The PDK used here is ASAP7 with modified .lib files: the timing, capacitance and power values were changed, while the .lef, .gds and wire RC files are unchanged. All results below are for the modified .lib, and differ from what the original PDK gives.

File: src/rtl/rotor_phase_startup_controller_pkg.sv
// Shared definitions for the rotor phase startup controller.
//   - state_e      : controller state encoding (also the state_out value)
//   - fault_code_e : latched fault reason
//   - hall_is_legal / hall_successor / hall_is_adjacent : hall code rules.
//     Forward electrical order is 101 -> 100 -> 110 -> 010 -> 011 -> 001 -> 101.
package rotor_phase_startup_controller_pkg;

  typedef enum logic [2:0] {
    ST_IDLE     = 3'd0,
    ST_SETTLE   = 3'd1,
    ST_FORECAST = 3'd2,
    ST_RUN      = 3'd3,
    ST_FAULT    = 3'd4
  } state_e;

  typedef enum logic [1:0] {
    FC_NONE    = 2'b00,
    FC_ILLEGAL = 2'b01,
    FC_SKIP    = 2'b10,
    FC_STALL   = 2'b11
  } fault_code_e;

  localparam logic [2:0] HALL_ALL_LOW  = 3'b000;
  localparam logic [2:0] HALL_ALL_HIGH = 3'b111;

  function automatic logic hall_is_legal(input logic [2:0] code);
    return (code != HALL_ALL_LOW) && (code != HALL_ALL_HIGH);
  endfunction

  // Next code in the forward direction; illegal codes map to 000 so they
  // can never look adjacent to a legal code.
  function automatic logic [2:0] hall_successor(input logic [2:0] code);
    logic [2:0] nxt;
    case (code)
      3'b101:  nxt = 3'b100;
      3'b100:  nxt = 3'b110;
      3'b110:  nxt = 3'b010;
      3'b010:  nxt = 3'b011;
      3'b011:  nxt = 3'b001;
      3'b001:  nxt = 3'b101;
      default: nxt = HALL_ALL_LOW;
    endcase
    return nxt;
  endfunction

  // True when b is one step forward or backward from a.
  function automatic logic hall_is_adjacent(input logic [2:0] a, input logic [2:0] b);
    return (hall_successor(a) == b) || (hall_successor(b) == a);
  endfunction

endpackage

File: src/rtl/rotor_phase_startup_controller_hall_input_filter.sv
// Hall input conditioning: 2-flop synchroniser followed by a debounce filter.
// Ports:
//   sys_clk, reset_n   : clock, asynchronous active-low reset
//   hall_raw_in[2:0]   : raw {u,v,w} hall sensors (asynchronous)
//   hall_filtered_out  : code accepted after DEBOUNCE_CYCLES equal samples
//   hall_prev_out      : filtered code held before the most recent change
//   hall_edge_out      : high in the first cycle hall_filtered_out shows a new code
// Input-to-output latency is 2 + DEBOUNCE_CYCLES cycles.
module rotor_phase_startup_controller_hall_input_filter #(
  parameter int DEBOUNCE_CYCLES = 4
) (
  input  logic       sys_clk,
  input  logic       reset_n,
  input  logic [2:0] hall_raw_in,
  output logic [2:0] hall_filtered_out,
  output logic [2:0] hall_prev_out,
  output logic       hall_edge_out
);

  localparam int             CW    = $clog2(DEBOUNCE_CYCLES + 1);
  localparam logic [CW-1:0]  DEB_N = CW'(DEBOUNCE_CYCLES);
  localparam logic [CW-1:0]  ONE   = CW'(1);

  logic [2:0]    sync1_q, sync2_q;
  logic [2:0]    cand_q, cand_d;
  logic [2:0]    filt_q, filt_d;
  logic [2:0]    prev_q, prev_d;
  logic [CW-1:0] cnt_q, cnt_d;
  logic          edge_q, edge_d;

  // cand_q is the value currently being timed; cnt_q is how many consecutive
  // synced samples have matched it (saturating at DEBOUNCE_CYCLES).
  always_comb begin
    cand_d = cand_q;
    cnt_d  = cnt_q;
    filt_d = filt_q;
    prev_d = prev_q;
    edge_d = 1'b0;
    if (sync2_q != cand_q) begin
      cand_d = sync2_q;
      cnt_d  = ONE;
    end else if (cnt_q < DEB_N) begin
      cnt_d = cnt_q + ONE;
    end
    if ((cnt_d == DEB_N) && (cand_d != filt_q)) begin
      filt_d = cand_d;
      prev_d = filt_q;
      edge_d = 1'b1;
    end
  end

  always_ff @(posedge sys_clk or negedge reset_n) begin
    if (!reset_n) begin
      sync1_q <= '0;
      sync2_q <= '0;
      cand_q  <= '0;
      cnt_q   <= '0;
      filt_q  <= '0;
      prev_q  <= '0;
      edge_q  <= 1'b0;
    end else begin
      sync1_q <= hall_raw_in;
      sync2_q <= sync1_q;
      cand_q  <= cand_d;
      cnt_q   <= cnt_d;
      filt_q  <= filt_d;
      prev_q  <= prev_d;
      edge_q  <= edge_d;
    end
  end

  assign hall_filtered_out = filt_q;
  assign hall_prev_out     = prev_q;
  assign hall_edge_out     = edge_q;

endmodule

File: src/rtl/rotor_phase_startup_controller.sv
// Rotor angle acquisition sequencer for the PMSM FOC loop.
// Filters the hall sensors, waits for a stable legal code, pulses the angle
// calculator's phase-forecast enable for two cycles, then releases it into
// tracking and supervises illegal codes, skipped steps and stall. Also
// measures the hall-edge period while tracking.
// Ports:
//   sys_clk, reset_n          : clock, asynchronous active-low reset
//   start_in / stop_in        : startup request / abort to IDLE
//   fault_clear_in            : leave FAULT and clear the latched code
//   stall_check_enable_in     : speed commanded, stall supervision active
//   hall_u_in/v_in/w_in       : raw hall sensors
//   hall_filtered_out         : debounced {u,v,w}
//   forecast_enable_out       : calculator phase-forecast enable
//   tracking_active_out       : angle valid (RUN)
//   hall_period_out / _valid  : cycles between last two hall edges + strobe
//   state_out                 : IDLE=0 SETTLE=1 FORECAST=2 RUN=3 FAULT=4
//   fault_out, fault_code_out : latched fault, 01 illegal / 10 skip / 11 stall
module rotor_phase_startup_controller
  import rotor_phase_startup_controller_pkg::*;
#(
  parameter int DEBOUNCE_CYCLES = 4,
  parameter int SETTLE_CYCLES   = 1000,
  parameter int STALL_TIMEOUT   = 2000000,
  parameter int CNT_WIDTH       = 24
) (
  input  logic                 sys_clk,
  input  logic                 reset_n,
  input  logic                 start_in,
  input  logic                 stop_in,
  input  logic                 fault_clear_in,
  input  logic                 stall_check_enable_in,
  input  logic                 hall_u_in,
  input  logic                 hall_v_in,
  input  logic                 hall_w_in,
  output logic [2:0]           hall_filtered_out,
  output logic                 forecast_enable_out,
  output logic                 tracking_active_out,
  output logic [CNT_WIDTH-1:0] hall_period_out,
  output logic                 hall_period_valid_out,
  output logic [2:0]           state_out,
  output logic                 fault_out,
  output logic [1:0]           fault_code_out
);

  localparam logic [CNT_WIDTH-1:0] SETTLE_LAST = CNT_WIDTH'(SETTLE_CYCLES - 1);
  localparam logic [CNT_WIDTH-1:0] STALL_LAST  = CNT_WIDTH'(STALL_TIMEOUT - 1);
  localparam logic [CNT_WIDTH-1:0] CNT_MAX     = '1;
  localparam logic [CNT_WIDTH-1:0] ONE         = CNT_WIDTH'(1);

  state_e                 state_q, state_d;
  fault_code_e            fault_code_q, fault_code_d;
  logic [CNT_WIDTH-1:0]   settle_cnt_q, settle_cnt_d;
  logic [CNT_WIDTH-1:0]   stall_cnt_q, stall_cnt_d;
  logic [CNT_WIDTH-1:0]   period_cnt_q, period_cnt_d;
  logic [CNT_WIDTH-1:0]   period_q, period_d;
  logic                   period_valid_q, period_valid_d;
  logic                   seen_edge_q, seen_edge_d;
  logic                   fc_cnt_q, fc_cnt_d;

  logic [2:0]  hall_raw, hall_prev;
  logic        hall_edge;
  logic        code_legal, skip_step, stall_hit, fault_hit, run_edge;
  fault_code_e fault_kind;

  assign hall_raw = {hall_u_in, hall_v_in, hall_w_in};

  rotor_phase_startup_controller_hall_input_filter #(
    .DEBOUNCE_CYCLES(DEBOUNCE_CYCLES)
  ) u_hall_filter (
    .sys_clk          (sys_clk),
    .reset_n          (reset_n),
    .hall_raw_in      (hall_raw),
    .hall_filtered_out(hall_filtered_out),
    .hall_prev_out    (hall_prev),
    .hall_edge_out    (hall_edge)
  );

  // Supervision. Reporting priority in RUN: illegal, then skip, then stall.
  always_comb begin
    code_legal = hall_is_legal(hall_filtered_out);
    skip_step  = hall_edge && !hall_is_adjacent(hall_prev, hall_filtered_out);
    stall_hit  = stall_check_enable_in && !hall_edge && (stall_cnt_q >= STALL_LAST);
    fault_hit  = 1'b0;
    fault_kind = FC_NONE;
    case (state_q)
      ST_SETTLE, ST_FORECAST: begin
        if (!code_legal) begin
          fault_hit  = 1'b1;
          fault_kind = FC_ILLEGAL;
        end
      end
      ST_RUN: begin
        if (!code_legal) begin
          fault_hit  = 1'b1;
          fault_kind = FC_ILLEGAL;
        end else if (skip_step) begin
          fault_hit  = 1'b1;
          fault_kind = FC_SKIP;
        end else if (stall_hit) begin
          fault_hit  = 1'b1;
          fault_kind = FC_STALL;
        end
      end
      default: ;
    endcase
  end

  // FSM state register
  always_ff @(posedge sys_clk or negedge reset_n) begin
    if (!reset_n) state_q <= ST_IDLE;
    else          state_q <= state_d;
  end

  // FSM next state: a fault beats stop, stop beats start.
  always_comb begin
    state_d = state_q;
    case (state_q)
      ST_IDLE: begin
        if (stop_in)       state_d = ST_IDLE;
        else if (start_in) state_d = ST_SETTLE;
      end
      ST_SETTLE: begin
        if (fault_hit)     state_d = ST_FAULT;
        else if (stop_in)  state_d = ST_IDLE;
        else if (!hall_edge && (settle_cnt_q >= SETTLE_LAST)) state_d = ST_FORECAST;
      end
      ST_FORECAST: begin
        if (fault_hit)     state_d = ST_FAULT;
        else if (stop_in)  state_d = ST_IDLE;
        else if (fc_cnt_q) state_d = ST_RUN;
      end
      ST_RUN: begin
        if (fault_hit)     state_d = ST_FAULT;
        else if (stop_in)  state_d = ST_IDLE;
      end
      ST_FAULT: begin
        if (fault_clear_in) state_d = ST_IDLE;
      end
      default: state_d = ST_IDLE;
    endcase
  end

  // FSM outputs
  always_comb begin
    forecast_enable_out   = (state_q == ST_FORECAST);
    tracking_active_out   = (state_q == ST_RUN);
    fault_out             = (state_q == ST_FAULT);
    state_out             = state_q;
    fault_code_out        = fault_code_q;
    hall_period_out       = period_q;
    hall_period_valid_out = period_valid_q;
  end

  // Counters, fault latch and period measurement
  always_comb begin
    // An edge that keeps us in RUN is by construction a legal step.
    run_edge = (state_q == ST_RUN) && (state_d == ST_RUN) && hall_edge;

    settle_cnt_d = ((state_q == ST_SETTLE) && !hall_edge) ? settle_cnt_q + ONE : '0;
    fc_cnt_d     = (state_q == ST_FORECAST) ? ~fc_cnt_q : 1'b0;

    if ((state_q != ST_RUN) || !stall_check_enable_in || hall_edge) stall_cnt_d = '0;
    else if (stall_cnt_q != CNT_MAX)                                 stall_cnt_d = stall_cnt_q + ONE;
    else                                                             stall_cnt_d = stall_cnt_q;

    fault_code_d = fault_code_q;
    if ((state_q != ST_FAULT) && fault_hit)          fault_code_d = fault_kind;
    else if ((state_q == ST_FAULT) && fault_clear_in) fault_code_d = FC_NONE;

    if (state_q != ST_RUN)           period_cnt_d = '0;
    else if (run_edge)               period_cnt_d = ONE;
    else if (period_cnt_q != CNT_MAX) period_cnt_d = period_cnt_q + ONE;
    else                             period_cnt_d = period_cnt_q;

    // The first edge after entering RUN only restarts the period counter.
    period_d       = period_q;
    period_valid_d = 1'b0;
    seen_edge_d    = (state_q == ST_RUN) ? seen_edge_q : 1'b0;
    if (run_edge) begin
      seen_edge_d = 1'b1;
      if (seen_edge_q) begin
        period_d       = period_cnt_q;
        period_valid_d = 1'b1;
      end
    end
    if (state_d == ST_IDLE) period_d = '0;
  end

  always_ff @(posedge sys_clk or negedge reset_n) begin
    if (!reset_n) begin
      fault_code_q   <= FC_NONE;
      settle_cnt_q   <= '0;
      stall_cnt_q    <= '0;
      period_cnt_q   <= '0;
      period_q       <= '0;
      period_valid_q <= 1'b0;
      seen_edge_q    <= 1'b0;
      fc_cnt_q       <= 1'b0;
    end else begin
      fault_code_q   <= fault_code_d;
      settle_cnt_q   <= settle_cnt_d;
      stall_cnt_q    <= stall_cnt_d;
      period_cnt_q   <= period_cnt_d;
      period_q       <= period_d;
      period_valid_q <= period_valid_d;
      seen_edge_q    <= seen_edge_d;
      fc_cnt_q       <= fc_cnt_d;
    end
  end

endmodule

File: config.mk
export PLATFORM = asap7
export DESIGN_NAME = rotor_phase_startup_controller
export DESIGN_NICKNAME = d
export VERILOG_FILES = /design/src/rtl/rotor_phase_startup_controller_pkg.sv /design/src/rtl/rotor_phase_startup_controller_hall_input_filter.sv /design/src/rtl/rotor_phase_startup_controller.sv
export SDC_FILE = /design/constraint.sdc
export NUM_CORES = 1
export LEC_CHECK = 0
export BUFFER_PORTS_ARGS = -buffer_cell BUFx4_ASAP7_75t_R
export CORE_MARGIN = 1
export CORE_UTILIZATION = 60
export CORNER = WC
export CTS_CLUSTER_SIZE = 20
export DETAILED_ROUTE_END_ITERATION = 12
export GPL_ROUTABILITY_DRIVEN = 0
export PLACE_DENSITY = 0.91
export SLEW_MARGIN = 20
export SYNTH_ARGS = -nofsm -noshare
export SYNTH_HDL_FRONTEND = slang
export SYNTH_SLANG_ARGS = --single-unit
export TNS_END_PERCENT = 30
export WC_NLDM_LIB_FILES = /design/modified/asap7sc7p5t_AO_RVT_SS_nldm_211120.lib /design/modified/asap7sc7p5t_INVBUF_RVT_SS_nldm_220122.lib /design/modified/asap7sc7p5t_OA_RVT_SS_nldm_211120.lib /design/modified/asap7sc7p5t_SIMPLE_RVT_SS_nldm_211120.lib /design/modified/asap7sc7p5t_SEQ_RVT_SS_nldm_220123.lib
File: constraint.sdc
# times in ps, capacitances in fF
create_clock -name sys_clk -period 1450 [get_ports sys_clk]
set_input_delay 72.5 -clock sys_clk [delete_from_list [all_inputs] [get_ports sys_clk]]
set_output_delay 72.5 -clock sys_clk [all_outputs]
set_load 5 [all_outputs]
File: asap7_excerpts/config.mk
# Some lines of asap7/config.mk
# The design's config.mk overrides what is set with ?=.
export DONT_USE_CELLS          = *x1p*_ASAP7* *xp*_ASAP7*
export DONT_USE_CELLS          += SDF* ICG*
export PLACE_DENSITY ?= 0.60
export MIN_ROUTING_LAYER       ?= M2
export MIN_CLK_ROUTING_LAYER   ?= M4
export MAX_ROUTING_LAYER       ?= M7
File: asap7_excerpts/tech.lef
# Some lines of asap7/lef/asap7_tech_1x_201209.lef
LAYER M2
  TYPE ROUTING ;
  DIRECTION HORIZONTAL ;
  WIDTH 0.018 ;
  PITCH 0.045 0.036 ;
END M2
LAYER M3
  TYPE ROUTING ;
  DIRECTION VERTICAL ;
  PITCH 0.036 ;
  WIDTH 0.018 ;
END M3
LAYER M4
  TYPE ROUTING ;
  DIRECTION HORIZONTAL ;
  PITCH 0.048 ;
  WIDTH 0.024 ;
END M4
LAYER M5
  TYPE ROUTING ;
  DIRECTION VERTICAL ;
  PITCH 0.048 ;
  WIDTH 0.024 ;
END M5
LAYER M6
  TYPE ROUTING ;
  DIRECTION HORIZONTAL ;
  PITCH 0.064 ;
  WIDTH 0.032 ;
END M6
LAYER M7
  TYPE ROUTING ;
  DIRECTION VERTICAL ;
  PITCH 0.064 ;
  WIDTH 0.032 ;
  TYPE ROUTING ;
  DIRECTION VERTICAL ;
END M7
# Some lines of asap7/lef/asap7sc7p5t_28_R_1x_220121a.lef
SITE asap7sc7p5t
  CLASS CORE ;
  SIZE 0.054 BY 0.270 ;
END asap7sc7p5t
File: asap7_excerpts/setRC.tcl
# Some lines of asap7/setRC.tcl
# kohm/um and fF/um, for estimates until the routed wires are extracted.
set_layer_rc -layer M2 -resistance 4.62311E-02 -capacitance 1.84542E-01
set_layer_rc -layer M3 -resistance 3.63251E-02 -capacitance 1.53955E-01
set_layer_rc -layer M4 -resistance 2.03083E-02 -capacitance 1.89434E-01
set_layer_rc -layer M5 -resistance 1.93005E-02 -capacitance 1.71593E-01
set_layer_rc -layer M6 -resistance 1.18619E-02 -capacitance 1.76146E-01
set_layer_rc -layer M7 -resistance 1.25311E-02 -capacitance 1.47030E-01
set_wire_rc -signal -resistance 3.23151E-02 -capacitance 1.73323E-01
set_wire_rc -clock -resistance 5.13971E-02 -capacitance 1.44549E-01
File: asap7_excerpts/modified/cells.lib
/* modified .lib: these are not the original PDK's values */
/* Excerpt of the modified library that the flow read. It holds, for a selection of cell families,
   the type with the most instances after synthesis (run 1). It also covers part of the worst setup
   path after synthesis (run 1). Some of that path's arcs have their delay table, with only the
   index points near the path's slews and loads. Of an arc's conditions, only those that set its
   delay on the path are kept. Further tables are examples, with their first few index points only.
   All files have the units and conditions of the first. Other cells, attributes and tables are
   omitted. */
/* /design/modified/asap7sc7p5t_AO_RVT_SS_nldm_211120.lib (modified) */
library (asap7sc7p5t_AO_RVT_SS_nldm_211120) {
  delay_model : table_lookup;
  capacitive_load_unit (1,ff);
  leakage_power_unit : "1pW";
  time_unit : "1ps";
  voltage_unit : "1V";
  nom_voltage : 0.63;
  lu_table_template (delay_template_7x7_x1) {
    variable_1 : input_net_transition;
    variable_2 : total_output_net_capacitance;
  }
  cell (AO21x2_ASAP7_75t_R) {
    area : 0.10206;
    leakage_power () {
      value : 2642.5;
    }
    pin (Y) {
      direction : output;
      function : "(A1 * A2) + (B)";
      max_capacitance : 92.16;
      timing () {
        related_pin : "B";
        timing_sense : positive_unate;
        timing_type : combinational;
        when : "(!A1 * A2)";
        cell_rise (delay_template_7x7_x1) {
          index_1 ("5, 10, 20");
          index_2 ("1.44, 2.88");
          values ( \
            "19.7507, 24.3618", \
            "21.404, 25.9779", \
            "24.6323, 29.2296" \
          );
        }
      }
    }
    pin (A1) {
      direction : input;
      capacitance : 0.484056;
    }
    pin (A2) {
      direction : input;
      capacitance : 0.497905;
    }
    pin (B) {
      direction : input;
      capacitance : 0.498471;
    }
  }
}
/* /design/modified/asap7sc7p5t_INVBUF_RVT_SS_nldm_220122.lib (modified) */
library (asap7sc7p5t_INVBUF_RVT_SS_nldm_211120) {
  lu_table_template (delay_template_7x7_x1) {
    variable_1 : input_net_transition;
    variable_2 : total_output_net_capacitance;
  }
  cell (BUFx2_ASAP7_75t_R) {
    area : 0.0729;
    leakage_power () {
      value : 1282.41;
    }
    pin (Y) {
      direction : output;
      function : "A";
      max_capacitance : 92.16;
    }
    pin (A) {
      direction : input;
      capacitance : 0.48624;
    }
  }
  cell (BUFx3_ASAP7_75t_R) {
    area : 0.08748;
    pin (Y) {
      direction : output;
      function : "A";
      max_capacitance : 92.16;
      timing () {
        related_pin : "A";
        timing_sense : positive_unate;
        timing_type : combinational;
        cell_fall (delay_template_7x7_x1) {
          index_1 ("20, 40");
          index_2 ("2.88, 5.76, 11.52");
          values ( \
            "27.7853, 32.4782, 40.7788", \
            "33.5347, 38.2453, 46.5425" \
          );
        }
      }
    }
    pin (A) {
      direction : input;
      capacitance : 0.564199;
    }
  }
  cell (INVx1_ASAP7_75t_R) {
    area : 0.04374;
    leakage_power () {
      value : 615.227;
    }
    pin (Y) {
      direction : output;
      function : "!A";
      max_capacitance : 46.08;
      timing () {
        related_pin : "A";
        timing_sense : negative_unate;
        timing_type : combinational;
        cell_rise (delay_template_7x7_x1) {
          index_1 ("5, 10");
          index_2 ("0.72, 1.44");
          values ( \
            "8.04818, 11.8449", \
            "9.48146, 13.3043" \
          );
        }
      }
    }
    pin (A) {
      direction : input;
      capacitance : 0.405136;
    }
  }
}
/* /design/modified/asap7sc7p5t_OA_RVT_SS_nldm_211120.lib (modified) */
library (asap7sc7p5t_OA_RVT_SS_nldm_211120) {
  lu_table_template (delay_template_7x7_x1) {
    variable_1 : input_net_transition;
    variable_2 : total_output_net_capacitance;
  }
  cell (OA211x2_ASAP7_75t_R) {
    area : 0.11664;
    leakage_power () {
      value : 3030.37;
    }
    pin (Y) {
      direction : output;
      function : "(A1 * B * C) + (A2 * B * C)";
      max_capacitance : 92.16;
      timing () {
        related_pin : "B";
        timing_sense : positive_unate;
        timing_type : combinational;
        when : "(A1 * !A2 * C)";
        cell_rise (delay_template_7x7_x1) {
          index_1 ("20, 40");
          index_2 ("1.44, 2.88");
          values ( \
            "45.4756, 52.3823", \
            "50.97, 57.8554" \
          );
        }
      }
    }
    pin (A1) {
      direction : input;
      capacitance : 0.330338;
    }
    pin (A2) {
      direction : input;
      capacitance : 0.351424;
    }
    pin (B) {
      direction : input;
      capacitance : 0.266408;
    }
    pin (C) {
      direction : input;
      capacitance : 0.273864;
    }
  }
}
/* /design/modified/asap7sc7p5t_SIMPLE_RVT_SS_nldm_211120.lib (modified) */
library (asap7sc7p5t_SIMPLE_RVT_SS_nldm_211120) {
  lu_table_template (delay_template_7x7_x1) {
    variable_1 : input_net_transition;
    variable_2 : total_output_net_capacitance;
  }
  power_lut_template (power_template_7x7_x1) {
    variable_1 : input_transition_time;
    variable_2 : total_output_net_capacitance;
  }
  cell (AND3x1_ASAP7_75t_R) {
    area : 0.08748;
    leakage_power () {
      value : 1161.01;
    }
    pin (Y) {
      direction : output;
      function : "(A * B * C)";
      max_capacitance : 46.08;
      timing () {
        related_pin : "A";
        timing_sense : positive_unate;
        timing_type : combinational;
        cell_rise (delay_template_7x7_x1) {
          index_1 ("5, 10, 20");
          index_2 ("0.72, 1.44");
          values ( \
            "30.7448, 36.3378", \
            "31.9054, 37.4653", \
            "34.5656, 40.1419" \
          );
        }
      }
    }
    pin (A) {
      direction : input;
      capacitance : 0.455394;
    }
    pin (B) {
      direction : input;
      capacitance : 0.42424;
    }
    pin (C) {
      direction : input;
      capacitance : 0.423585;
    }
  }
  cell (MAJx2_ASAP7_75t_R) {
    area : 0.13122;
    leakage_power () {
      value : 2152.52;
    }
    pin (Y) {
      direction : output;
      function : "(A * B) + (A * C) + (B * C)";
      max_capacitance : 92.16;
      timing () {
        related_pin : "A";
        timing_sense : positive_unate;
        timing_type : combinational;
        cell_rise (delay_template_7x7_x1) {
          index_1 ("5, 10");
          index_2 ("1.44, 2.88");
          values ( \
            "46.9308, 55.6473", \
            "49.1884, 57.8806" \
          );
        }
      }
    }
    pin (A) {
      direction : input;
      capacitance : 0.489174;
    }
    pin (B) {
      direction : input;
      capacitance : 0.920682;
    }
    pin (C) {
      direction : input;
      capacitance : 0.776706;
    }
  }
  cell (NAND2x1_ASAP7_75t_R) {
    area : 0.08748;
    leakage_power () {
      value : 877.114;
    }
    pin (Y) {
      direction : output;
      function : "(!A) + (!B)";
      max_capacitance : 46.08;
      timing () {
        related_pin : "A";
        timing_sense : negative_unate;
        timing_type : combinational;
        cell_rise (delay_template_7x7_x1) {
          index_1 ("5, 10");
          index_2 ("0.72, 1.44, 2.88");
          values ( \
            "19.4741, 25.6491, 37.7388", \
            "21.6132, 27.8412, 39.9811" \
          );
        }
      }
      internal_power () {
        related_pin : "B";
        rise_power (power_template_7x7_x1) {
          index_1 ("5, 10");
          index_2 ("0.72, 1.44");
          values ( \
            "0.140899, 0.145306", \
            "0.135112, 0.14063" \
          );
        }
      }
    }
    pin (A) {
      direction : input;
      capacitance : 0.934148;
    }
    pin (B) {
      direction : input;
      capacitance : 0.933688;
    }
  }
  cell (NOR2x1_ASAP7_75t_R) {
    area : 0.08748;
    leakage_power () {
      value : 1149.65;
    }
    pin (Y) {
      direction : output;
      function : "(!A * !B)";
      max_capacitance : 46.08;
    }
    pin (A) {
      direction : input;
      capacitance : 0.73336;
    }
    pin (B) {
      direction : input;
      capacitance : 0.74541;
    }
  }
  cell (NOR3x1_ASAP7_75t_R) {
    area : 0.16038;
    pin (Y) {
      direction : output;
      function : "(!A * !B * !C)";
      max_capacitance : 46.08;
      timing () {
        related_pin : "C";
        timing_sense : negative_unate;
        timing_type : combinational;
        cell_rise (delay_template_7x7_x1) {
          index_1 ("40, 80, 160");
          index_2 ("0.72, 1.44, 2.88");
          values ( \
            "21.655, 26.0342, 34.1206", \
            "25.0811, 30.1898, 39.4121", \
            "27.9769, 34.4149, 45.5155" \
          );
        }
      }
    }
    pin (A) {
      direction : input;
      capacitance : 0.964587;
    }
    pin (B) {
      direction : input;
      capacitance : 0.935025;
    }
    pin (C) {
      direction : input;
      capacitance : 0.899831;
    }
  }
  cell (OR3x1_ASAP7_75t_R) {
    area : 0.08748;
    leakage_power () {
      value : 1394.02;
    }
    pin (Y) {
      direction : output;
      function : "(A) + (B) + (C)";
      max_capacitance : 46.08;
    }
    pin (A) {
      direction : input;
      capacitance : 0.417376;
    }
    pin (B) {
      direction : input;
      capacitance : 0.388286;
    }
    pin (C) {
      direction : input;
      capacitance : 0.388682;
    }
  }
  cell (OR4x1_ASAP7_75t_R) {
    area : 0.10206;
    pin (Y) {
      direction : output;
      function : "(A) + (B) + (C) + (D)";
      max_capacitance : 46.08;
      timing () {
        related_pin : "D";
        timing_sense : positive_unate;
        timing_type : combinational;
        cell_fall (delay_template_7x7_x1) {
          index_1 ("20, 40");
          index_2 ("2.88, 5.76");
          values ( \
            "66.9838, 81.6975", \
            "69.7878, 84.5009" \
          );
        }
      }
    }
    pin (A) {
      direction : input;
      capacitance : 0.421031;
    }
    pin (B) {
      direction : input;
      capacitance : 0.387509;
    }
    pin (C) {
      direction : input;
      capacitance : 0.384448;
    }
    pin (D) {
      direction : input;
      capacitance : 0.398959;
    }
  }
  cell (TIEHIx1_ASAP7_75t_R) {
    area : 0.04374;
    leakage_power () {
      value : 1.47836;
    }
    pin (H) {
      direction : output;
      function : "1";
    }
  }
  cell (XOR2x2_ASAP7_75t_R) {
    area : 0.16038;
    leakage_power () {
      value : 2238.24;
    }
    pin (Y) {
      direction : output;
      function : "(A * !B) + (!A * B)";
      max_capacitance : 92.16;
      timing () {
        related_pin : "A";
        timing_sense : positive_unate;
        timing_type : combinational;
        when : "!B";
        cell_rise (delay_template_7x7_x1) {
          index_1 ("5, 10, 20");
          index_2 ("1.44, 2.88, 5.76");
          values ( \
            "26.5652, 31.4754, 39.9356", \
            "27.7366, 32.6362, 41.0904", \
            "29.7544, 34.6539, 43.0945" \
          );
        }
      }
      internal_power () {
        related_pin : "B";
        when : "!A";
        rise_power (power_template_7x7_x1) {
          index_1 ("5, 10, 20");
          index_2 ("1.44, 2.88, 5.76");
          values ( \
            "0.0829646, 0.0855023, 0.0883542", \
            "0.0824553, 0.0848906, 0.0877659", \
            "0.0817668, 0.0841052, 0.0869258" \
          );
        }
      }
    }
    pin (A) {
      direction : input;
      capacitance : 0.813365;
    }
    pin (B) {
      direction : input;
      capacitance : 0.86511;
    }
  }
}
/* /design/modified/asap7sc7p5t_SEQ_RVT_SS_nldm_220123.lib (modified) */
library (asap7sc7p5t_SEQ_RVT_SS_nldm_220123) {
  lu_table_template (delay_template_7x7) {
    variable_1 : input_net_transition;
    variable_2 : total_output_net_capacitance;
  }
  power_lut_template (passive_power_template_7x1) {
    variable_1 : input_transition_time;
  }
  cell (DFFASRHQNx1_ASAP7_75t_R) {
    area : 0.37908;
    leakage_power () {
      value : 3684.04;
    }
    pin (QN) {
      direction : output;
      function : "IQN";
      max_capacitance : 46.08;
      timing () {
        related_pin : "CLK";
        timing_sense : non_unate;
        timing_type : rising_edge;
        cell_fall (delay_template_7x7) {
          index_1 ("5, 10");
          index_2 ("2.88, 5.76");
          values ( \
            "142.335, 170.488", \
            "144.877, 173.012" \
          );
        }
      }
    }
    pin (CLK) {
      direction : input;
      capacitance : 0.373225;
      internal_power () {
        when : "(!D * !RESETN * !SETN * !QN)";
        rise_power (passive_power_template_7x1) {
          index_1 ("5, 10, 20");
          values ( \
            "0.154956, 0.153808, 0.15199" \
          );
        }
      }
    }
    pin (D) {
      direction : input;
      capacitance : 0.453917;
    }
    pin (RESETN) {
      direction : input;
      capacitance : 0.605461;
    }
    pin (SETN) {
      direction : input;
      capacitance : 0.882713;
    }
    ff (IQN,IQNN) {
      clear : "!SETN";
      clocked_on : "CLK";
      next_state : "!D";
      preset : "!RESETN";
    }
  }
}
Results with the modified .lib:
**Word level (Yosys, flattened, before mapping)**

Index checks and enable logic that the tools add are counted.

- Bits of input ports: 9
- Register bits after elaboration: 123
- Output and inout bits: 36
- Word-level logic and storage cells: 123

- $lt $le $gt $ge: 3
- Reduce and logical (&&, ||, !) cells: 27
- Multiplexer cells: 44
- $add $sub $neg: 4
- Bitwise gates (word level): 1
- Equality and inequality tests: 28

Operator list:

| operator | count |
|---|---|
| 2-to-1 mux 24 bit | 9 |
| adder 24 x 1 -> 24 bit (second input constant) | 3 |
| != test 24 bit (second input constant) | 2 |
| 2-to-1 mux 3 bit | 14 |
| case mux 3 bit (6 select lines) | 2 |
| == test 3 bit (second input constant) | 8 |
| >= comparator 24 x 10 -> 1 bit (second input constant) | 1 |
| >= comparator 24 x 21 -> 1 bit (second input constant) | 1 |
| == test 3 x 2 -> 1 bit (second input constant) | 7 |
| case mux 3 bit (5 select lines) | 1 |
| logical AND 1 bit | 11 |
| 2-to-1 mux 1 bit | 11 |
| 2-to-1 mux 2 bit | 5 |
| == test 3 x 1 -> 1 bit (second input constant) | 3 |
| nonzero test 2 bit | 4 |
| == test 3 bit | 2 |
| zero test 3 bit | 2 |
| != test 3 bit | 2 |
| != test 3 bit (second input constant) | 2 |
| nonzero test 3 bit | 2 |
| case mux 2 bit (2 select lines) | 1 |
| adder 3 x 1 -> 3 bit (second input constant) | 1 |
| zero test 1 bit | 3 |
| logical OR 1 bit | 3 |
| other kinds (7) | 7 |

**Depth between registers and ports, before layout**

Gate-level depths: netlist (run 1).

- Word-level depth: 16
- Mapped depth: 12
- Depth with buffers taken out: 7

**Modules after synthesis**

Synthesis (run 1) repeated with hierarchy kept, for this count alone.

- Cells, all modules: 608
- Area, all modules: 93.064 sq um

Modules (own cells, without submodules):

| module | seq. area each (sq um) | area an instance (sq um) | instances | cells each |
|---|---|---|---|---|
| rotor_phase_startup_controller | 39.424 | 80.657 | 1 | 536 |
| rotor_phase_startup_controller_hall_input_filter | 7.203 | 12.408 | 1 | 72 |

**Worst setup path before layout (run 1)**

Ideal clock, no wire load.

- Kind: register -> register
- Start: reg period_cnt_q[0]
- End: reg period_cnt_q[10]
- Required time: 1,404.3 ps
- Arrival: 573.0 ps
- Setup time: 45.7 ps
- Path buffers: 2
- Stages on the path, launching flop included: 10
- Path slack: 831.3 ps
- Cells stage by stage: DFFASRHQNx1 -> OR5x1 -> OR5x1 -> BUFx3 -> OR3x1 -> OR4x1 -> NOR3x1 -> OA211x2 -> BUFx6f -> AO21x2

- Longest elaborated chain between the ends: 4

RTL lines:

| item | RTL line | RTL |
|---|---|---|
| from (decl) | rotor_phase_startup_controller.sv:54 | `logic [CNT_WIDTH-1:0] period_cnt_q, period_cnt_d;` |
| from (signal assigned) | rotor_phase_startup_controller.sv:203 | `period_cnt_q <= period_cnt_d;` |
| adder 24 x 1 -> 24 bit | rotor_phase_startup_controller.sv:172 | `else if (period_cnt_q != CNT_MAX) period_cnt_d = period_cnt_q + ONE;` |
| 2-to-1 mux 24 bit | rotor_phase_startup_controller.sv:172 |  |
| 2-to-1 mux 24 bit | rotor_phase_startup_controller.sv:171 | `else if (run_edge) period_cnt_d = ONE;` |
| 2-to-1 mux 24 bit | rotor_phase_startup_controller.sv:170 | `if (state_q != ST_RUN) period_cnt_d = '0;` |

Parallel ways exist; a longest one is shown, timed or not. The select of a mux whose other input is x is not followed.
A chain may end at the register's enable or synchronous reset.

**Worst setup path after layout (run 1)**

- Start: reg period_cnt_q[0]
- End: reg period_cnt_q[13]

Same word-level chain as after synthesis.

**The excerpt's cells in the synthesized netlist (run 1)**

Instances and area:

| library cell | count | area of all instances (sq um) |
|---|---|---|
| DFFASRHQNx1 | 123 | 46.627 |
| BUFx2 | 63 | 4.593 |
| NAND2x1 | 59 | 5.161 |
| INVx1 | 56 | 2.449 |
| AND3x1 | 44 | 3.849 |
| OR3x1 | 40 | 3.499 |
| XOR2x2 | 32 | 5.132 |
| OA211x2 | 30 | 3.499 |
| AO21x2 | 20 | 2.041 |
| OR4x1 | 11 | 1.123 |
| NOR2x1 | 10 | 0.875 |
| NOR3x1 | 4 | 0.642 |
| MAJx2 | 1 | 0.131 |
| BUFx3 | 1 | 0.087 |
| TIEHIx1 | 1 | 0.044 |
| types not in the excerpt (17) | 133 | 14.245 |
| all cells | 628 | 93.997 |

**Cell delays on the worst setup path before layout (run 1)**

Ideal clock, no wire load.

- Kind: register -> register
- Launch clock arrival: 0.0 ps

Arc by arc:

| library cell | arc | transitions | input slew (ps) | fanout | load (fF) | cell delay (ps) |
|---|---|---|---|---|---|---|
| DFFASRHQNx1 | CLK->QN | rise->fall | 0.0 | 6 | 3.55 | 146.4 |
| OR5x1 | E->Y | fall->fall | 91.0 | 4 | 2.24 | 84.6 |
| OR5x1 | E->Y | fall->fall | 38.1 | 1 | 0.56 | 66.0 |
| BUFx3 | A->Y | fall->fall | 22.3 | 6 | 3.42 | 29.3 |
| OR3x1 | A->Y | fall->fall | 15.8 | 6 | 3.41 | 52.6 |
| OR4x1 | D->Y | fall->fall | 39.5 | 4 | 2.97 | 70.2 |
| NOR3x1 | C->Y | fall->rise | 40.5 | 2 | 0.69 | 21.5 |
| OA211x2 | B->Y | rise->rise | 33.6 | 3 | 2.64 | 55.0 |
| BUFx6f | A->Y | rise->rise | 33.1 | 10 | 4.95 | 27.5 |
| AO21x2 | B->Y | rise->rise | 15.4 | 1 | 0.45 | 20.0 |

- Arrival: 573.0 ps
- Required time: 1,404.3 ps
- Path slack: 831.3 ps

Results with the modified .lib:
==> reports/qor.yml, run 1 <==
hold_class: "in -> async"
r2r_setup_slack_ps: 764
dp.cells: 822
syn-instance-count: 628
synth_common_cells: "123 x DFFASRHQNx1, 63 x BUFx2, 59 x NAND2x1"
clk_pin_slew_ps: 16
yosys_warnings: 1
cts_buffers: 17
drv_cap: 0
slowest_stage: "DFFASRHQNx1"
grt.overflow.total: 0
path_buf_inv: 0
ioPinCount: 45
cts_tree: "done"
final_area_sq_um: 107
finalSetupViolCount: 0
synth_adder_area_share_pct: 0.140
place_area_sq_um: 102
tns_ps: 0
grt_max_degree: 67
wl_m4_um: 151
critPathMaxFanout: 21
cpMostUsedCell: "OR5x1"
port_buffers: 44
path_cells: "OR5x1 -> OR5x1 -> OR3x1 -> OR4x1 -> NOR3x1 -> OA211x2 -> AO21x2"
ir_worst_vdd_v: 0.000673
clock_sinks: 123
cts_buffer_depth: 2
worst_pin_slew_ps: 237
syn-cell-area_sq_um: 94.0
synth_ff_type: "DFFASRHQNx1"
grt_pass1_wl_um: 2510
drive_above_1_share_pct: 30.9
num_antenna_cells: 0
synth-xor-area-share_pct: 7.00
crit_type: "reg -> reg"
startpoint_type: "flip-flop"
stdcell_count: 860
dp_worst_setup_slack_ps: 773
insertion_delay_ps: 97
ys_ff_latch: 123
grt_pass1_vias: 5570
wl_m3_um: 796
post-route-min-period_ps: 686
arrival_ps: 737
drt_iter0_drc: 153
yosys.area.top_type: "DFFASRHQNx1"
p_per_area_nw_per_um2: 1330
post-cts-setup-buffers: 0
synth_async_sr_flop_share_pct: 100
wl_um: 1490
antenna_left: 0
drt-m2-wl_um: 510
yosysSeqAreaShare_pct: 49.6
final_core_util_pct: 69.2
final_max_slew_viol_count: 0
synth_simple_gate_area_share_pct: 22.6
ys_top_cells_by_area: "DFFASRHQNx1 50%, NAND2x1 5.5%, XOR2x2 5.5%"
fill_cells: 698
outcome: "finished with violations"
wl_per_cell_um: 1.73
die_w_um: 14.5
drc_errors: 0
hold_violations: 6
violations: "hold timing"
die_y_um: 14.5
worstPathRequired_ps: 1501
top_layer: "M5"
dieArea_sq_um: 211
synth-compound-area-share_pct: 12.6
vias: 5902
postSynthAreaPerCell_sq_um: 0.150
hpwlAfterDp_um: 1050
synthDistinctLibCells: 32
first_pass_iters: 3
leakage_nw: 1080
fin_nets: 765
relSlewSlack_pct: 26.0
start_util_pct: 60.7
fmax_mhz: 1460
hold_slack_ps: -3.44
worst-r2r-cell-count: 7
clock-root-buffer: "BUFx4"
grtUsageTotal_pct: 9.01
critical_path.top_delay_family: "simple AND/OR/NAND/NOR gates"
rows: 46
fin_ws_ps: 764
reg2reg_to: "period_cnt_q[13]"
core-area_sq_um: 155
yosysMostFrequentCell: "DFFASRHQNx1"
h-tree-depth: 4
synth_comb_area_leader: "simple AND/OR/NAND/NOR gates"
fin_crit_sh_pct: 47.3
rsz0062_at_grt: "no"
cp-end-kind: "flip-flop"
skew_ps: 6.71
vias_per_cell: 6.86
area_delta_synth_final_pct: 14.1
r2r_start: "period_cnt_q[0]"
synth_top_area_share_pct: 49.6
cpPeakStageDelay_ps: 160
power_uw: 143
==> flip-flops by register name, indices dropped and copies added (netlist names) <==
name                             count
hall_period_out                     24
period_cnt_q                        24
settle_cnt_q                        24
stall_cnt_q                         24
state_out                            3
u_hall_filter.cand_q                 3
u_hall_filter.cnt_q                  3
u_hall_filter.hall_filtered_out      3
u_hall_filter.hall_prev_out          3
u_hall_filter.sync1_q                3
u_hall_filter.sync2_q                3
fault_code_out                       2
fc_cnt_q                             1
hall_period_valid_out                1
seen_edge_q                          1
u_hall_filter.hall_edge_out          1
==> what timing repair did <==
action	4_1_cts	5_1_grt
gates resized for setup	0	0
hold buffers	7	0
hold endpoints to repair	60	0
==> placed cells by master, fill, tap and decap left out, drive strengths merged, types with 27 or more instances in the layout <==
cell       Yosys  final
DFFASRHQN    123    123
TIEHI          1    123
BUF           66     76
INV           58     66
NAND2         59     59
AND3          44     44
OR3           40     40
XOR2          32     32
OA211         30     30
AO21          30     30
AND2          27     27
==> where the power goes <==
group / switching (mW) / internal (mW)
logic: 0.0190 / 0.0145
clock network: 0.0272 / 0.0362
registers: 0.00666 / 0.0380
total: 0.0529 / 0.0887
==> cell type report <==
cell class | instances | area [sq um] | area share (%)
tie cells | 123 | 5.38 | 5.02
flip-flops and latches | 123 | 46.6 | 43.5
inverters | 58 | 2.58 | 2.41
clock inverters | 8 | 0.598 | 0.557
multi-input cells | 380 | 39.8 | 37.1
repair buffers | 53 | 5.18 | 4.83
well taps | 92 | 2.68 | 2.50
clock buffers | 23 | 4.42 | 4.12
==> worst max-delay path by stage <==
stage	from	end	slack, ps	cells past startpoint
floorplan	period_cnt_q[0]	period_cnt_q[10]	831	9
global placement	period_cnt_q[0]	period_cnt_q[13]	786	7
detailed placement	period_cnt_q[0]	period_cnt_q[13]	773	7
CTS	period_cnt_q[0]	period_cnt_q[13]	767	7
global route	state_out[0]	hall_period_out[11]	750	8
finish	period_cnt_q[0]	period_cnt_q[13]	764	7
==> logic make-up after synthesis <==
logic type,Yosys count
compound gates,106
xor+xnor,41
fa+ha+maj,1
buf+inv,124
flops,123
other cells,1
simple gates,232
==> layer usage <==
layer | vias to the layer above | track usage (%)
M5 | 0 | 2.42
M1 | 2212 | -
M3 | 360 | 19.4
M2 | 3295 | 19.1
M4 | 35 | 2.92
M7 | - | 0
M6 | 0 | 0
Power figures use the tool's default switching activity.
==> run 2: changes to the inputs <==
--- a/config.mk
+++ b/config.mk
@@ -5,14 +5,15 @@
 export SDC_FILE = /design/constraint.sdc
 export NUM_CORES = 1
 export LEC_CHECK = 0
+export ABC_AREA = 1
 export BUFFER_PORTS_ARGS = -buffer_cell BUFx4_ASAP7_75t_R
 export CORE_MARGIN = 1
-export CORE_UTILIZATION = 60
+export CORE_UTILIZATION = 56
 export CORNER = WC
 export CTS_CLUSTER_SIZE = 20
 export DETAILED_ROUTE_END_ITERATION = 12
 export GPL_ROUTABILITY_DRIVEN = 0
-export PLACE_DENSITY = 0.91
+export PLACE_DENSITY = 0.89
 export SLEW_MARGIN = 20
 export SYNTH_ARGS = -nofsm -noshare
 export SYNTH_HDL_FRONTEND = slang
==> constraint.sdc (replaced) <==
# times in ps, capacitances in fF
create_clock -name sys_clk -period 565 [get_ports sys_clk]
set_input_delay 28.25 -clock sys_clk [delete_from_list [all_inputs] [get_ports sys_clk]]
set_output_delay 28.25 -clock sys_clk [all_outputs]
set_load 5 [all_outputs]
Results with the modified .lib:
==> run 2 against run 1 <==
Compared with the run above:
- the flow now finishes without violations
- setup slack got worse by 750 ps
- total power grew to 2.8 times the previous value
- sequential power increased by 130%
- largest cell class is now multi-input combinational cells
- highest routed layer unchanged
==> reports/qor.yml, run 2 <==
die_w_um: 16.2  # +11%
hpwlAfterDp_um: 1300  # +24%
wl_per_cell_um: 1.70  # -1.5%
die_y_um: 16.2  # +11%
num_antenna_cells: 0  # unchanged
layout_commonest_cell: "INVx1"
clk_pin_slew_ps: 19  # +3 ps
ys_top_cells_by_area: "DFFASRHQNx1 42%, NOR2x1 7.9%, NOR3x1 7.6%"
worst_pin_slew_ps: 172  # -65.0 ps
fin_crit_sh_pct: 97.1  # +50 points
drt-m2-wl_um: 651  # +28%
arrival_ps: 604  # -133 ps
start_util_pct: 56.7  # -3.9 points
finalSetupViolCount: 0  # unchanged
yosys.area.top_type: "DFFASRHQNx1"
cts_buffers: 17  # unchanged
grt.overflow.total: 0  # unchanged
postSynthAreaPerCell_sq_um: 0.141  # -5.9%
r2r_setup_slack_ps: 17  # -747 ps
synth_top_area_share_pct: 41.5  # -8.1 points
wl_um: 1890  # +27%
synthDistinctLibCells: 34  # +6.3%
drv_cap: 0  # unchanged
wl_m4_um: 146  # -3.3%
post-route-min-period_ps: 548  # -138 ps
synth_async_sr_flop_share_pct: 100  # unchanged
antenna_left: 0  # unchanged
h-tree-depth: 4  # unchanged
startpoint_type: "flip-flop"
cts_buffer_depth: 2  # unchanged
rows: 52  # +13%
drt_iter0_drc: 96  # -37%
leakage_nw: 1240  # +15%
port_buffers: 44  # unchanged
p_per_area_nw_per_um2: 3000  # +130%
grt_pass1_wl_um: 3130  # +25%
outcome: "complete, no violations"
drive_above_1_share_pct: 27.2  # -3.7 points
crit_type: "reg -> reg"
tns_ps: 0  # unchanged
final_max_slew_viol_count: 0  # unchanged
yosys_warnings: 1  # unchanged
area_delta_synth_final_pct: 17.5
r2r_start: "period_cnt_q[1]"
yosysSeqAreaShare_pct: 41.5  # -8.1 points
worst-r2r-cell-count: 16  # +9
worstPathRequired_ps: 620  # -880 ps
grt_max_degree: 88  # +31%
clock-root-buffer: "BUFx4"
hold_slack_ps: 3.88  # +7.32 ps
hold_violations: 0  # -6
cts_tree: "done"
startpoint: "period_cnt_q[1]"
fmax_mhz: 1820  # +25%
syn-cell-area_sq_um: 112  # +19%
fin_nets: 1004  # +31%
clock_sinks: 123  # unchanged
synth_common_cells: "156 x INVx1, 123 x DFFASRHQNx1, 101 x NOR2x1"
core-area_sq_um: 198  # +28%
dieArea_sq_um: 261  # +24%
yosysMostFrequentCell: "INVx1"
grtUsageTotal_pct: 9.01  # about the same
wl_m3_um: 1060  # +33%
reg2reg_to: "period_cnt_q[8]"
synth_ff_type: "DFFASRHQNx1"
vias: 7001  # +19%
critPathMaxFanout: 5  # -76%
ioPinCount: 45  # unchanged
relSlewSlack_pct: 46.3  # +20 points
drc_errors: 0  # unchanged
cp-end-kind: "flip-flop"
vias_per_cell: 6.30  # -8.3%
skew_ps: 7.18  # +0.465 ps
first_pass_iters: 4  # +1
layout_common_cells: "155 x INVx1, 123 x DFFASRHQNx1, 123 x TIEHIx1"
insertion_delay_ps: 98  # about the same
syn-instance-count: 797  # +27%
hold_class: "in -> async"
ir_worst_vdd_v: 0.00125  # +85%
grt_pass1_vias: 6734  # +21%
ys_ff_latch: 123  # unchanged
run 2: changes by cell type after synthesis, moves of 37 or more:
| cell | before | now |
|---|---|---|
| NAND2x1 | 59 | 14 |
| NOR3x1 | 4 | 53 |
| OR3x1 | 40 | 3 |
| AOI21x1 | 5 | 47 |
| NOR2x1 | 10 | 101 |
| INVx1 | 56 | 156 |
run 2: how the worst max path moves through the flow:
stage,to,cells past startpoint
finish,period_cnt_q[8],16
global route,period_cnt_q[5],16
CTS,period_cnt_q[20],16
detailed placement,period_cnt_q[17],16
global placement,hall_period_out[11],12
floorplan,hall_period_out[2],12
run 2: worst max-delay path, stage by stage, from the launching register on:
cell and delay [ps]:
DFFASRHQNx1 140, NOR2x1 39, NAND2x1 36, NOR3x1 23, INVx1 15, NOR3x1 21
INVx1 21, NOR3x1 19, INVx1 19, NOR3x1 25, INVx2 15, NOR3x1 20
INVx2 22, NOR3x2 30, BUFx3 37, NOR2x1 14, INVx2 8
run 2: report_power, final:
group / switching [mW] / internal (mW) / leakage, nW
combinational: 0.0892 / 0.0418 / 961
sequential: 0.00676 / 0.0960 / 212
clock: 0.0796 / 0.0815 / 69.1
total: 0.176 / 0.219 / 1240
run 2: cells by family (layout without fill, tap and decap cells):
kind of cell	after synthesis	count (layout)	share of synthesized area, %
other	1	123	0.0390
AND/OR/NAND/NOR	271	271	28.8
XOR/XNOR	39	39	5.57
flip-flops	123	123	41.5
AO/OA/AOI/OAI	132	132	13.0
buffers and inverters	231	320	11.1
run 2: metrics by stage:
step	instances	power [mW]	util (%)	setup WS [ps]	instance area, sq um
after floorplan	919	0.213	-	26.4	118
after global placement	1049	0.230	62.6	33.6	124
after detailed placement	1049	0.232	62.6	24.7	124
after CTS	1103	0.395	66.1	9.89	131
after global routing	1112	0.412	66.7	-5.11	132
final	1112	0.396	66.7	16.5	132
run 2: final cells by class:
cell class	count	area, sq um
fill	860	66.0
multi-input combinational	442	53.2
sequential	123	46.6
timing repair buffer	101	9.58
inverter	187	8.75
tie	123	5.38
clock buffer	18	3.54
tap	104	3.03
clock inverter	14	1.76
run 2: timing repair:
item | 4_1_cts | 5_1_grt
setup buffers | 0 | 7
setup endpoints to repair | 0 | 28
endpoints found under the hold margin | 95 | 0
hold buffers | 22 | 0
run 2: metal layers:
metal | share of wire [%] | GRT usage, % | vias to the layer above
M5 | 2.1 | 2.11 | 0
M7 | 0 | 0 | -
M2 | 34 | 19.3 | 3908
M4 | 7.7 | 2.17 | 41
M3 | 56 | 20.1 | 329
M6 | 0 | 0 | 0
M1 | - | - | 2723
==> run 3: changes to the inputs <==
--- a/config.mk
+++ b/config.mk
@@ -8,12 +8,12 @@
 export ABC_AREA = 1
 export BUFFER_PORTS_ARGS = -buffer_cell BUFx4_ASAP7_75t_R
 export CORE_MARGIN = 1
-export CORE_UTILIZATION = 56
+export CORE_UTILIZATION = 60
 export CORNER = WC
 export CTS_CLUSTER_SIZE = 20
 export DETAILED_ROUTE_END_ITERATION = 12
 export GPL_ROUTABILITY_DRIVEN = 0
-export PLACE_DENSITY = 0.89
+export PLACE_DENSITY = 0.8
 export SLEW_MARGIN = 20
 export SYNTH_ARGS = -nofsm -noshare
 export SYNTH_HDL_FRONTEND = slang
==> constraint.sdc (replaced) <==
# times in ps, capacitances in fF
create_clock -name sys_clk -period 680 [get_ports sys_clk]
set_input_delay 34 -clock sys_clk [delete_from_list [all_inputs] [get_ports sys_clk]]
set_output_delay 34 -clock sys_clk [all_outputs]
set_load 5 [all_outputs]
Results with the modified .lib:
==> run 3 against run 2 <==
Compared with the run above:
- flip-flop and latch count stayed put
- non-clock buffer count is 28 lower
- die area decreased by 5.9%
- clock skew increased by 0.23 ps
- setup slack better by 91 ps
- count of clock-buffer cells in the layout is 2 higher
- largest cell class unchanged
- register-to-register slack improved by 91 ps
- hold slack got worse by 0.19 ps
- first-iteration DRC count is 55% higher
- via count fell by 4.2%
- sequential share of layout area rose by 0.98 points
- largest power group unchanged
==> reports/qor.yml, run 3 (same netlist as run 2, synthesis figures left out) <==
cts_buffers: 17  # unchanged
start_util_pct: 61.1  # +4.4 points
num_antenna_cells: 0  # unchanged
worst_pin_slew_ps: 180  # +7.98 ps
grt_pass1_vias: 6313  # -6.3%
dp_worst_setup_slack_ps: 117  # +92.8 ps
final_core_util_pct: 69.8  # +3.2 points
dieArea_sq_um: 246  # -5.9%
p_seq_share_pct: 27.6  # +1.6 points
hold_slack_ps: 3.69  # -0.189 ps
post-cts-setup-buffers: 0  # unchanged
switching_power_uw: 136  # -23%
hold_start: "stop_in"
startpoint_type: "flip-flop"
ir_worst_vdd_v: 0.00125  # +0.17%
fin_crit_sh_pct: 84.1  # -13 points
outcome: "complete, no violations"
grt.overflow.total: 0  # unchanged
hold_buffers: 21  # -4.5%
first_pass_iters: 3  # -1
fin_ws_ps: 108  # +91.5 ps
worstPathRequired_ps: 732  # +111 ps
layout_common_cells: "159 x INVx1, 123 x DFFASRHQNx1, 123 x TIEHIx1"
drc_errors: 0  # unchanged
arrival_ps: 624  # +20 ps
hold_class: "in -> reg"
fmax_mhz: 1750  # -4.1%
rows: 50  # -3.8%
drt_iter0_drc: 149  # +55%
cts_tree: "done"
startpoint: "stall_cnt_q[19]"
hpwlAfterDp_um: 1200  # -7.7%
grtUsageTotal_pct: 8.88  # -0.13 points
wl_per_cell_um: 1.55  # -9.0%
clock_sinks: 123  # unchanged
relSlewSlack_pct: 43.8  # -2.5 points
grt_pass1_wl_um: 2880  # -8.2%
critPathMaxFanout: 18  # +13
leakage_nw: 1180  # -4.8%
clock-root-buffer: "BUFx4"
stdcell_count: 1080  # -2.9%
clk_pin_slew_ps: 16  # -3 ps
drive_above_1_share_pct: 24.6  # -2.6 points
tns_ps: 0  # unchanged
die_w_um: 15.7  # -3.0%
hold_violations: 0  # unchanged
finalSetupViolCount: 0  # unchanged
core-area_sq_um: 184  # -7.2%
internal-power_uw: 181  # -18%
rsz0062_at_grt: "no"
dp.cells: 1027  # -2.1%
p_sw_share_pct: 42.7  # -1.6 points
layout_commonest_cell: "INVx1"
port_buffers: 44  # unchanged
final_max_slew_viol_count: 0  # unchanged
vias: 6707  # -4.2%
p_clk_share_pct: 40.6  # about the same
vias_per_cell: 6.21  # -1.4%
cts_buffer_depth: 2  # unchanged
wl_um: 1670  # -12%
crit_type: "reg -> reg"
post-route-min-period_ps: 572  # +23.5 ps
grt_max_degree: 71  # -19%
cp-end-kind: "flip-flop"
p_per_area_nw_per_um2: 2470  # -18%
antenna_left: 0  # unchanged
r2r_start: "stall_cnt_q[19]"
insertion_delay_ps: 99  # about the same
drv_cap: 0  # unchanged
fin_nets: 976  # -2.8%
area_delta_synth_final_pct: 14.3
die_y_um: 15.7  # -3.0%
ioPinCount: 45  # unchanged
skew_ps: 7.41  # +0.227 ps
pwr-share-comb_pct: 31.7  # -1.6 points
h-tree-depth: 4  # unchanged
-- run 3: cell types whose count changed in the layout (fill, tap and decap cells not counted), sizes merged --
cell and change:
BUF -26, CKINVDC -2
-- run 3: power by group through the flow --
stage	clock network [mW]	logic (mW)	registers, mW
6_report	0.129	0.101	0.0877
3_5_place_dp	0	0.0998	0.0891
5_1_grt	0.136	0.107	0.0882
3_3_place_gp	0	0.0996	0.0889
4_1_cts	0.131	0.101	0.0878
2_1_floorplan	0	0.0894	0.0881
-- run 3: area by class of cell --
cell class | instances | area [sq um]
tie | 123 | 5.38
timing repair buffer | 73 | 6.88
sequential | 123 | 46.6
inverter | 187 | 8.73
tap | 100 | 2.92
multi-input combinational | 442 | 53.1
clock buffer | 20 | 3.89
fill | 945 | 55.4
clock inverter | 12 | 0.802
-- run 3: per-layer routing --
| layer | GRT usage [%] | part of all wire, % | up-vias | routed length (um) |
|---|---|---|---|---|
| M1 | - | - | 2668 | - |
| M2 | 20.9 | 39 | 3744 | 659 |
| M3 | 17.7 | 51 | 259 | 856 |
| M4 | 2.71 | 7.4 | 36 | 124 |
| M5 | 2.30 | 2.0 | 0 | 33 |
| M6 | 0 | 0 | 0 | 0 |
| M7 | 0 | 0 | - | 0 |
-- run 3: path summary, 6_finish.rpt --
check	endpoint	slack, ps	cells past startpoint
worst min-delay path	state_out[0]	4	5
worst min register to register	u_hall_filter.sync2_q[1]	85	1
worst max register to register	hall_period_out[6]	108	11
max in group asynchronous	settle_cnt_q[1]	592	5
worst max-delay path	hall_period_out[6]	108	11
min in group asynchronous	stall_cnt_q[16]	9	5
-- run 3: through the flow --
step	cell area, sq um	power (mW)
2_1_floorplan	118	0.178
3_3_place_gp	122	0.188
3_5_place_dp	122	0.189
4_1_cts	128	0.320
5_1_grt	128	0.332
6_report	128	0.317
-- run 3: critical path, stage by stage, from the launching register on --
cell and delay, ps:
DFFASRHQNx1 168, NOR2x2 33, NAND2x1 44, OAI21x1 24, AOI21x1 21, AOI21x1 24, NOR2x1 22, AOI21x1 23
OAI21x1 36, NOR2x2 43, BUFx6f 55, NOR3x2 21
